**config.mk**
```make
export PLATFORM = ihp-sg13g2
export DESIGN_NAME = wb_port_arbiter
export DESIGN_NICKNAME = d
export VERILOG_FILES = /design/src/rtl/wb_port_arbiter.sv
export SDC_FILE = /design/constraint.sdc
export NUM_CORES = 1
export LEC_CHECK = 0
export ABC_AREA = 0
export BUFFER_PORTS_ARGS = -buffer_cell sg13g2_buf_2
export CAP_MARGIN = 30
export CORE_MARGIN = 20
export CORE_UTILIZATION = 25
export DETAILED_ROUTE_END_ITERATION = 8
export PLACE_DENSITY = 0.39
export SLEW_MARGIN = 20
export SYNTH_ARGS = -nofsm -noshare
export SYNTH_HDL_FRONTEND = slang
export SYNTH_SLANG_ARGS = --single-unit
```
**constraint.sdc**
```tcl
create_clock -name clk -period 1.6 [get_ports clk]
set_input_delay 0.48 -clock clk [delete_from_list [all_inputs] [get_ports clk]]
set_output_delay 0.48 -clock clk [all_outputs]
set_load 0.01 [all_outputs]
```
**src/rtl/wb_port_arbiter.sv**
```systemverilog
// wb_port_arbiter: shares the register-file write port between the pipeline and a FIFO of LU results
module wb_port_arbiter #(
  parameter int DEPTH    = 4,
  parameter int MAX_WAIT = 8,
  parameter int CNT_W    = 3
) (
  input  logic             clk,
  input  logic             rst_n,
  input  logic             pipe_wb_en,
  input  logic [3:0]       pipe_wb_addr,
  input  logic [31:0]      pipe_wb_data,
  output logic             pipe_stall,
  input  logic             lu_valid,
  output logic             lu_ready,
  input  logic [3:0]       lu_addr,
  input  logic [31:0]      lu_data,
  output logic             wport_enable,
  output logic [3:0]       wport_addr,
  output logic [31:0]      wport_data,
  output logic [CNT_W-1:0] fifo_count
);
  localparam int PW = $clog2(DEPTH);
  localparam int WW = $clog2(MAX_WAIT);
  logic [DEPTH-1:0] ent_valid;
  logic [3:0]       ent_addr [DEPTH];
  logic [31:0]      ent_data [DEPTH];
  logic [PW-1:0]    rd_ptr, wr_ptr;
  logic [WW-1:0]    wait_cnt;
  logic             empty, push, pipe_grant, fifo_grant, head_write, wait_max;
  assign empty      = fifo_count == '0;
  assign lu_ready   = fifo_count != CNT_W'(DEPTH);
  assign push       = lu_valid & lu_ready;
  // a stall cycle belongs to the FIFO; the pipeline re-presents its write afterwards
  assign pipe_grant = pipe_wb_en & ~pipe_stall;
  assign fifo_grant = ~empty & (pipe_stall | ~pipe_wb_en);
  assign head_write = fifo_grant & ent_valid[rd_ptr];
  assign wait_max   = wait_cnt == WW'(MAX_WAIT - 1);
  always_ff @(posedge clk) begin
    if (!rst_n) begin
      ent_valid    <= '0;
      rd_ptr       <= '0;
      wr_ptr       <= '0;
      fifo_count   <= '0;
      wait_cnt     <= '0;
      pipe_stall   <= 1'b0;
      wport_enable <= 1'b0;
      wport_addr   <= '0;
      wport_data   <= '0;
    end else begin
      // younger pipeline write supersedes queued LU results to the same register
      for (int i = 0; i < DEPTH; i++)
        if (pipe_grant && ent_addr[i] == pipe_wb_addr) ent_valid[i] <= 1'b0;
      if (push) begin
        ent_valid[wr_ptr] <= 1'b1;
        ent_addr[wr_ptr]  <= lu_addr;
        ent_data[wr_ptr]  <= lu_data;
        wr_ptr            <= wr_ptr + PW'(1);
      end
      if (fifo_grant) rd_ptr <= rd_ptr + PW'(1);
      fifo_count   <= fifo_count + CNT_W'(push) - CNT_W'(fifo_grant);
      wait_cnt     <= (empty || fifo_grant) ? '0 : wait_max ? wait_cnt : wait_cnt + WW'(1);
      pipe_stall   <= ~empty & ~fifo_grant & wait_max;
      wport_enable <= pipe_grant | head_write;
      if (pipe_grant) begin
        wport_addr <= pipe_wb_addr;
        wport_data <= pipe_wb_data;
      end else if (head_write) begin
        wport_addr <= ent_addr[rd_ptr];
        wport_data <= ent_data[rd_ptr];
      end
    end
  end
endmodule

```
== Yosys cells after proc, flatten, opt, wreduce, memory -nomap -nowiden ==
Memories as Yosys holds them, arrays and structs flattened. A register that Yosys moved wholly into a read port is not among the register bits.
Cells that the tools add are included.

* Logic and storage cells: 72
* Register bits after elaboration: 52
* RAM bits: 144
* Input port bits: 76
* Memories: 2

{| class="wikitable"
|+ Memory list
! name !! words !! bits a word !! read ports !! clocked after memory_dff !! write ports !! RTL line !! text
|-
| ent_data || 4 || 32 || 1 || 1 || 1 || 26 || <nowiki>logic [31:0] ent_data [DEPTH];</nowiki>
|-
| ent_addr || 4 || 4 || 5 || 1 || 1 || 25 || <nowiki>logic [3:0] ent_addr [DEPTH];</nowiki>
|}

* Muxes and demuxes: 24
* Order comparisons: 3
* Bitwise gates (word level): 14
* Reductions and logical operators: 9
* Equal/unequal tests: 6
* Add/sub/neg operators: 5

{| class="wikitable"
|+ Operator list
! operator !! count
|-
| two-way mux 32 bit || 2
|-
| equality test 4 bit || 4
|-
| two-way mux 1 bit || 13
|-
| two-way mux 4 bit || 3
|-
| two-way mux 2 bit || 4
|-
| bitwise AND 1 bit || 6
|-
| < comparator 2 x 3 -> 1 bit (second input constant) || 2
|-
| logical AND 1 bit || 5
|-
| NOT 1 bit || 5
|-
| adder 2 x 1 -> 2 bit (second input constant) || 2
|-
| bitwise OR 4 bit || 1
|-
| adder 3 x 1 -> 3 bit || 1
|-
| adder 3 x 1 -> 3 bit (second input constant) || 1
|-
| equality test 3 bit (second input constant) || 1
|-
| zero test 3 bit || 1
|-
| inequality test 3 bit (second input constant) || 1
|-
| subtractor 3 x 1 -> 3 bit || 1
|-
| binary-select mux 1 bit (select 2 bit) || 1
|-
| demux 1 bit (select 2 bit) || 1
|-
| >= comparator 2 x 1 -> 1 bit (second input constant) || 1
|-
| bitwise OR 1 bit || 2
|-
| nonzero test 2 bit || 1
|-
| OR reduction 2 bit || 1
|-
| logical OR 1 bit || 1
|}

== Longest topological paths before layout ==
Gate-level depths: netlist (run 1).

* Word-level depth: 7
* Gate-level depth with buffers: 8
* Depth with buffers taken out: 4

== Least setup slack after synthesis (run 1) ==
No wires, ideal clock.

* Path kind: input -> register
* From: input lu_valid
* To: memory ent_data[1][10]
* Slack: 289 ps
* Buffers on the path: 3
* Arrival: 1,190 ps
* Cell stages on the path: 7
* Required time: 1,478 ps
* Path through: inv_1 a21o_1 buf_4 nor4_2 buf_4 buf_8 mux2_1

* Word-level cells in the longest chain between the ends: 4

{| class="wikitable"
|+ Ends and longest elaborated chain
! element !! RTL line !! text
|-
| start: declaration || 13 || <nowiki>input logic lu_valid,</nowiki>
|-
| bitwise AND 1 bit || 32 || <nowiki>assign push = lu_valid & lu_ready;</nowiki>
|-
| two-way mux 1 bit || 53 || <nowiki>if (push) begin</nowiki>
|-
| two-way mux 1 bit || 39 || <nowiki>if (!rst_n) begin</nowiki>
|-
| two-way mux 1 bit (implied by the code) || 56 || <nowiki>ent_data[wr_ptr] <= lu_data;</nowiki>
|-
| end: declaration || 26 ||
|}

No other way between the ends.

== Worst setup path in the final report (run 1) ==
* From: register fifo_count[2]
* To: output lu_ready

* Word-level cells in the longest chain between the ends: 1

{| class="wikitable"
|+ Ends and longest elaborated chain
! element !! RTL line !! text
|-
| start: declaration || 20 || <nowiki>output logic [CNT_W-1:0] fifo_count</nowiki>
|-
| start signal: assignment || 60 || <nowiki>fifo_count <= fifo_count + CNT_W'(push) - CNT_W'(fifo_grant);</nowiki>
|-
| inequality test 3 bit || 31 || <nowiki>assign lu_ready = fifo_count != CNT_W'(DEPTH);</nowiki>
|-
| end: declaration || 14 || <nowiki>output logic lu_ready,</nowiki>
|}

No other way between the ends.

==> results.yml, run 1 <==
synthesis:
  synth_commonest_cells: "dfrbpq_1 (198), mux2_1 (144), nand2_1 (39)"
  synth_seq_cells: 198
  synth_most_common_cell: "dfrbpq_1"
  yosys-top-cells-area: "dfrbpq_1 (58%), mux2_1 (16%), mux4_1 (8.4%)"
  syn_avg_cell_area_um2: 25.20
  ys_seq_area_frac: 0.5771
  syn_inst: 667
  synth_flop_cell: "dfrbpq_1"
  synth.largest_area_cell: "dfrbpq_1"
  synth_top_area_frac: 0.5771
  ys_types: 30
  yosysWarnings: 1
  syn_area_mm2: 0.01681
finish:
  area_growth_pct: 26.36
  final_cells: 1066
  fill_cells: 4216
  drive_gt1_frac: 0.2139
  num-nets-final: 1138
  n_antenna_cell: 0
detailed_routing:
  wirelength_um: 35200
  dr_wl_metal3_um: 16630
  drt_pass1_iterations: 4
  drc: 0
  num_vias: 5855
  viasPerCell: 5.492
  wl_per_cell_um: 33.02
  ant_nets: 0
  drtIter0Drc: 138
  drt-metal2-wl_um: 18540
  dr_wl_metal4_um: 31
global_routing:
  antenna_found_initial: 0
  grt.total_usage: 0.05247
  grt_pass1_vias: 6780
  overflow: 0
  grt_max_degree: 17
  grt_pass1_wl_um: 52320
clock_network:
  cts_tree: "built"
  post-cts-setup-buffer-count: 0
  clk_latency_ps: 380
  clock_sinks: 198
  cts-root-buf: "buf_8"
  clk_pin_slew_ps: 30
  cts_hold_buf: 0
  clock_path_buffers: 3
  cts_resized: 0
  clock_tree.htree_level_count: 5
  cts_buffers: 49
worst_setup_path:
  end_kind: "output port"
  crit_type: "reg -> out"
  path_cells: "buf_1 -> nand2_1 -> buf_2"
  critPathBufInv: 2
  crit_arrival_ps: 950
  crit_path_top_delay_cell: "dfrbpq_1"
  worst-path-max-fanout: 5
  worstSetupStartpointType: "flip-flop"
  cp_top_family: "buffers and inverters"
  reg2reg_from: "rd_ptr[0]"
  cp-startpoint: "fifo_count[2]"
  cp.required_ps: 1120
  slowest_delay_ps: 240
sta:
  finalSetupTns_ps: 0
  finClkSkew_ps: 6.568
  slew_violations: 0
  drv_fanout: 1
  setup_viol: 0
  hold_violations: 0
  finalCritPeriodShare: 0.8959
  finalCriticalPeriod_ps: 1433
  worst_pin_slew_ps: 297.4
  slew_headroom: 0.8814
  max_freq_mhz: 697.6
  rsz0062_at_grt: "false"
run:
  max-cap-violations: 0
power_and_ir_drop:
  p_per_area_mw_per_mm2: 695.5
  leakagePower_nw: 2897
  peakVddDrop_v: 0.01017
floorplan:
  io_pins: 118
  row_count: 67
  fp.coreArea_mm2: 0.06552
  die_w_um: 299.3
  die_h_um: 299.3
  tap_cells: 0
  initial_core_util: 0.2565
  dieArea_mm2: 0.08957
placement:
  hpwlAfterDp_um: 26820
  place_inst: 1011
  portBuffers: 117
  gp_congestion: 0.4999
worst_hold_path:
  min_from: "pipe_wb_data[12]"
  min_path_type: "in -> reg"
run_status:
  violations: "fanout limit"
  status: "complete, but fails checks"
## cells by family after synthesis
kind of cell | synth area share
flip-flops | 0.5771
XOR/XNOR | 0.01641
AND/OR/NAND/NOR | 0.04329
multiplexers | 0.2393
buffers and inverters | 0.05732
other | 0.0004318
AO/OA/AOI/OAI | 0.06607
## layer usage
layer,vias to the layer above,global-route usage,part of all wire
Metal1,3221,-,-
Metal2,2627,0.1227,0.53
Metal3,7,0.09023,0.47
Metal4,0,0,0.00088
Metal5,-,0,0
## registers in the layout (all words and copies together) (netlist names), named ones only
name and cells:
wport_addr 4, wr_ptr 2, wait_cnt 3, ent_valid 4, ent_addr 16, fifo_count 3, wport_enable 1, rd_ptr 2
ent_data 128, pipe_stall 1, wport_data 32
## path summary, 6_finish.rpt
path / to / slack [ps] / depth (start not counted)
min: wport_data[12] / 280 / 3
max reg2reg: wport_data[7] / 230 / 6
min reg2reg: wport_data[16] / 300 / 2
max: lu_ready / 170 / 3
## tightest hold or removal path: stages
cell,delay [ps]
buf_2,60
nand2_1,30
a221oi_1,50
## cell usage in the layout (no fill, tap or decap)
cell,count
a21o_1,5
a21oi_1,36
a21oi_2,11
a221oi_1,33
and2_1,3
and3_1,5
and4_1,2
buf_1,35
buf_16,19
buf_2,129
buf_4,15
buf_8,52
dfrbpq_1,198
inv_1,43
mux2_1,144
mux4_1,37
nand2_1,39
nand2b_1,1
nand3_1,13
nand3b_1,2
nor2_1,8
nor2_2,1
nor2b_1,1
nor3_1,5
nor4_2,1
o21ai_1,9
or3_1,1
or4_1,1
tiehi,198
xnor2_1,7
xor2_1,12
## metrics by stage
stage	total power, mW	setup slack (ps)	util	cell area (µm²)	hold slack (ps)
6_report	14.77	166.6	0.3241	21240	280.1
5_1_grt	15.35	48.57	0.3241	21240	239.5
4_1_cts	14.92	103.3	0.3241	21240	244.4
3_5_place_dp	10.29	43.81	0.3007	19700	297.9
3_3_place_gp	10.30	17.30	0.3007	19700	292.0
2_1_floorplan	9.694	288.5	-	18240	271.2
## cell type report
type | count | area (µm²) | area share
Inverter | 37 | 201.4 | 0.009483
Timing Repair Buffer | 201 | 2226 | 0.1048
Multi-Input combinational cell | 377 | 6136 | 0.2889
Clock buffer | 49 | 1504 | 0.07082
Tie cell | 198 | 1437 | 0.06766
Clock inverter | 6 | 32.66 | 0.001538
Sequential cell | 198 | 9700 | 0.4567
## report_power, final
| part | switching (mW) | internal (mW) |
|---|---|---|
| combinational | 0.637 | 1.04 |
| sequential | 0.401 | 8.12 |
| clock | 1.59 | 2.98 |
| total | 2.63 | 12.1 |
No activity file was read; power rests on OpenSTA's default activity.
==> run 2, diff against run 1 <==
MAX_ROUTING_LAYER = Metal4   (was default)
PLACE_DENSITY = default   (was 0.39)
clock period = 1.27 ns   (was 1.6 ns; I/O delays follow)
==> run 2 against run 1 <==
The run still ends with fanout limit unresolved. Sequential power grew 25%. Clock skew grew 9.1 ps. Final cell count increased by 3.6%. Cell area grew 2.6%. Sequential cell count unchanged. Setup slack lost 130 ps. Total power up 26%. Hold slack worse by 100 ps. Non-clock buffer count increased by 38. Count of clock-buffer cells in the layout stayed put. Die area is the same. Critical path type unchanged. Highest routed layer unchanged.
==> results.yml, run 2 (synthesized netlist as in run 1, its figures left out) <==
run_status:
  status: "complete, but fails checks"
  violations: "fanout limit"
detailed_routing:
  wl_per_cell_um: 29.75
  dr_wl_metal4_um: 165
  drc: 0
  dr_wl_metal3_um: 14760
  drtIter0Drc: 175
  wirelength_um: 32850
  drt-metal2-wl_um: 17930
  drt_pass1_iterations: 4
  num_vias: 5948
  ant_nets: 0
  viasPerCell: 5.388
finish:
  largest_reg_flops: 128
  mostFrequentLayoutCells: "tiehi (198), dfrbpq_1 (196), mux2_1 (144)"
  layout_commonest_cell: "tiehi"
  n_antenna_cell: 0
  drive_gt1_frac: 0.2292
  final_util: 0.3326
  reg_top3: "ent_data: 128 flops, wport_data: 32 flops, ent_addr: 16 flops"
  top_register: "ent_data"
  fill_cells: 4126
  num-nets-final: 1176
  area_growth_pct: 29.68
power_and_ir_drop:
  pwr-share-clk: 0.305
  p_per_area_mw_per_mm2: 853.7
  peakVddDrop_v: 0.007395
  p_switching_mw: 3.231
  switching_share: 0.1736
  finalPower_mw: 18.61
  leakagePower_nw: 2883
  intPower_mw: 15.37
  pwr-share-seq: 0.577
  comb_power_share: 0.118
worst_hold_path:
  min_path_type: "in -> reg"
clock_network:
  cts_buffers: 49
  cts-root-buf: "buf_8"
  clock_path_buffers: 3
  clock_tree.htree_level_count: 5
  clk_pin_slew_ps: 30
  cts_tree: "built"
  cts_hold_buf: 0
  clock_sinks: 198
  clk_latency_ps: 380
run:
  max-cap-violations: 0
global_routing:
  overflow: 0
  grt_max_degree: 17
  grt.total_usage: 0.06784
  grt_use_metal3: 0.08154
  grt_pass1_vias: 6771
  use_metal2: 0.1179
  metal4_usage: 0.0003835
  top_usage_layer: "Metal2"
  grt_pass1_wl_um: 49640
  antenna_found_initial: 0
sta:
  fin_ws_ps: 41.25
  finalCriticalPeriod_ps: 1229
  finClkSkew_ps: 15.67
  finalSetupTns_ps: 0
  slew_headroom: 0.9272
  hold_violations: 0
  finalCritPeriodShare: 0.9675
  drv_fanout: 1
  rsz0062_at_grt: "true"
  worst_pin_slew_ps: 182.5
  slew_violations: 0
  max_freq_mhz: 813.8
  setup_viol: 0
worst_setup_path:
  cp.required_ps: 890
  critPathBufInv: 1
  crit_path_top_delay_cell: "dfrbpq_2"
  crit_arrival_ps: 850
  end_kind: "output port"
  worst-path-max-fanout: 6
  slowest_delay_ps: 210
  cp_top_family: "flip-flops"
  worstSetupStartpointType: "flip-flop"
  crit_type: "reg -> out"
  path_cells: "nor2_2 -> nand2_2 -> buf_2"
floorplan:
  die_h_um: 299.3
  fp.coreArea_mm2: 0.06552
  row_count: 67
  tap_cells: 0
  die_w_um: 299.3
  initial_core_util: 0.2565
  dieArea_mm2: 0.08957
  io_pins: 118
placement:
  gp_congestion: 0.6320
  hpwlAfterDp_um: 25780
  pre_cts_ws_ps: -108.5
  portBuffers: 117
run 2: changes by cell type in the layout (fill, tap and decap cells not counted), sizes merged:
cell | before | now
buf | 250 | 288
run 2: path summary, 6_finish.rpt:
kind	start	to	slack, ps	cells after the start
setup reg to reg	rd_ptr[0]	wport_data[5]	70	6
hold reg to reg	wport_data[22]	wport_data[22]	300	2
setup / recovery	fifo_count[1]	lu_ready	40	3
hold / removal	pipe_wb_data[2]	wport_data[2]	180	3
run 2: what timing repair did:
action / in CTS / in global routing
endpoints found under the hold margin: 0 / 0
pin swaps: 1 / 9
setup endpoints to repair: 3 / 65
setup buffers: 4 / 12
resized for setup: 4 / 14
run 2: cell type report:
type                    instances  area (µm²)  area share
multi-input cells             377        6149      0.2821
clock buffers                  49        1504     0.06901
flip-flops and latches        198        9703      0.4452
inverters                      37       201.4    0.009241
tie cells                     198        1437     0.06593
clock inverters                 6       32.66    0.001498
repair buffers                239        2767      0.1270
run 2: layer usage:
metal	vias to the layer above	share of wire
Metal1	3295	-
Metal2	2618	0.55
Metal3	35	0.45
Metal4	0	0.0050
Metal5	-	0
run 2: tightest hold or removal path, cell delays in order:
cell      delay [ps]
buf_2             60
nand2_1           30
a221oi_1          50
run 2: power by group through the flow:
| stage | logic [mW] | clock network [mW] | registers (mW) |
|---|---|---|---|
| final | 2.19 | 5.68 | 10.7 |
| after global routing | 2.39 | 6.04 | 10.8 |
| after CTS | 2.19 | 5.77 | 10.8 |
| after detailed placement | 2.16 | 0 | 10.8 |
| after global placement | 2.14 | 0 | 10.8 |
| after floorplan | 1.56 | 0 | 10.6 |
run 2: through the flow:
step	cells	hold WS, ps	cell area [µm²]
after global routing	1104	113.1	21790
after global placement	1034	286.3	20020
after CTS	1093	144.4	21610
after detailed placement	1034	293.1	20020
after floorplan	864	271.2	18240
final	1104	176.8	21790
==> run 3, diff against run 2 <==
clock period = 1.05 ns   (was 1.27 ns; I/O delays follow)
==> run 3 against run 2 <==
The run ends with fanout limit, setup timing unresolved. Total power increased by 24%. Largest cell class unchanged. Largest power group unchanged. Via count increased by 4.3%. Sequential power increased by 21%. Hold slack got worse by 67 ps. Count of clock-buffer cells in the layout increased by 2. Clock power increased by 22%. Cell area increased by 7.9%. Global-route usage increased by 0.47 points.
==> results.yml, run 3 (synthesized netlist as in run 1, its figures left out) <==
finish:
  drive_gt1_frac: 0.2786
  design_area_mm2: 0.02352
  largest_reg_flops: 128
  mostFrequentLayoutCells: "tiehi (198), dfrbpq_1 (183), mux2_1 (144)"
  fill_cells: 4015
  multi_input_area_mm2: 0.006269
  layout_commonest_cell: "tiehi"
  area_growth_pct: 39.95
  top_register: "ent_data"
  seq_area_mm2: 0.009727
  num-nets-final: 1208
  n_antenna_cell: 0
  reg_top3: "ent_data: 128 flops, wport_data: 32 flops, ent_addr: 16 flops"
sta:
  rsz0062_at_grt: "true"
  worst_pin_slew_ps: 208.7
  finalCriticalPeriod_ps: 1199
  finalCritPeriodShare: 1.142
  slew_headroom: 0.9168
  setup_viol: 184
  hold_ws_ps: 109.4
  slew_violations: 0
  finClkSkew_ps: 7.630
  fin_ws_ps: -149.3
  max_freq_mhz: 833.9
  drv_fanout: 1
  hold_violations: 0
placement:
  portBuffers: 117
  gp_congestion: 0.6477
  dpl-instance-area_mm2: 0.02036
  hpwlAfterDp_um: 26770
floorplan:
  die_w_um: 299.3
  initial_core_util: 0.2565
  fp.coreArea_mm2: 0.06552
  io_pins: 118
  die_h_um: 299.3
  dieArea_mm2: 0.08957
  tap_cells: 0
  row_count: 67
power_and_ir_drop:
  pwr-share-clk: 0.302
  switching_share: 0.1776
  leakagePower_nw: 2829
  pwr-share-seq: 0.566
  p_switching_mw: 4.081
  finalPower_mw: 22.98
  p_per_area_mw_per_mm2: 976.9
  comb_power_share: 0.132
  peakVddDrop_v: 0.008343
  intPower_mw: 18.90
run:
  max-cap-violations: 0
run_status:
  status: "complete, but fails checks"
  violations: "fanout limit, setup timing"
worst_setup_path:
  worst-path-max-fanout: 7
  crit_arrival_ps: 1430
  cp.required_ps: 1280
  worstSetupStartpointType: "flip-flop"
  end_kind: "flip-flop"
  crit_type: "reg -> reg"
global_routing:
  grt_pass1_wl_um: 52990
  grt.total_usage: 0.07256
  overflow: 0
  grt_max_degree: 17
  grt_pass1_vias: 7143
  antenna_found_initial: 0
detailed_routing:
  drt_pass1_iterations: 4
  drc: 0
  drtIter0Drc: 252
  wl_per_cell_um: 31.03
  num_vias: 6203
  wirelength_um: 35310
  ant_nets: 0
  viasPerCell: 5.451
clock_network:
  cts-root-buf: "buf_8"
  clock_path_buffers: 3
  clock_tree.htree_level_count: 5
  clock_sinks: 198
  clk_pin_slew_ps: 30
  clk_latency_ps: 390
  cts_buffers: 49
  cts_tree: "built"
worst_hold_path:
  min_path_type: "in -> reg"
-- run 3: final cells by class --
type,count,share of cell area
Tie cell,198,0.06109
Inverter,37,0.009102
Clock buffer,51,0.06456
Clock inverter,6,0.001388
Timing Repair Buffer,271,0.1838
Sequential cell,198,0.4135
Multi-Input combinational cell,377,0.2665
-- run 3: stage by stage --
stage / std cells / worst slack [ps] / util / setup TNS [ps]
floorplan: 864 / -73.42 / - / -7441
global placement: 1053 / -320.4 / 0.3108 / -43350
detailed placement: 1053 / -329.7 / 0.3108 / -44320
CTS: 1129 / -163.4 / 0.3547 / -14480
global route: 1138 / -232.4 / 0.3590 / -32260
finish: 1138 / -149.3 / 0.3590 / -17580
-- run 3: repair_timing --
action                                  in CTS  in global routing
endpoints found under the setup margin     186                203
endpoints found under the hold margin        0                  0
setup buffers                               19                 11
gates resized for setup                    113                 29
pin swaps                                   29                  7
hold buffers                                 0                  0
-- run 3: routing by layer --
layer   global-route usage  vias to the layer above  routed length, µm
Metal1                   -                     3371                  -
Metal2              0.1196                     2800              18190
Metal3             0.09269                       32              16880
Metal4                   0                        0                246
Metal5                   -                        -                  0
-- run 3: worst paths after layout --
kind / slack, ps / startpoint / endpoint / cells after the start
hold reg to reg: 300 / wait_cnt[2] / pipe_stall / 2
setup / recovery: -150 / fifo_count[1] / wport_data[25] / 7
setup reg to reg: -150 / fifo_count[1] / wport_data[25] / 7
hold / removal: 110 / pipe_wb_data[11] / wport_data[11] / 3
-- run 3: power groups by stage --
stage               Clock [mW]  Combinational (mW)  Sequential [mW]
floorplan                    0                1.91             12.9
global placement             0                2.64             13.1
detailed placement           0                2.68             13.1
CTS                       7.05                2.99             13.0
global route              7.38                3.27             13.1
finish                    6.95                3.02             13.0
-- run 3: critical path: stages, from the launching register on --
cell and delay (ps):
dfrbpq_2 190, buf_2 90, or3_1 180, a21oi_2 140, buf_8 160, buf_16 100, a21oi_2 30, a221oi_1 150
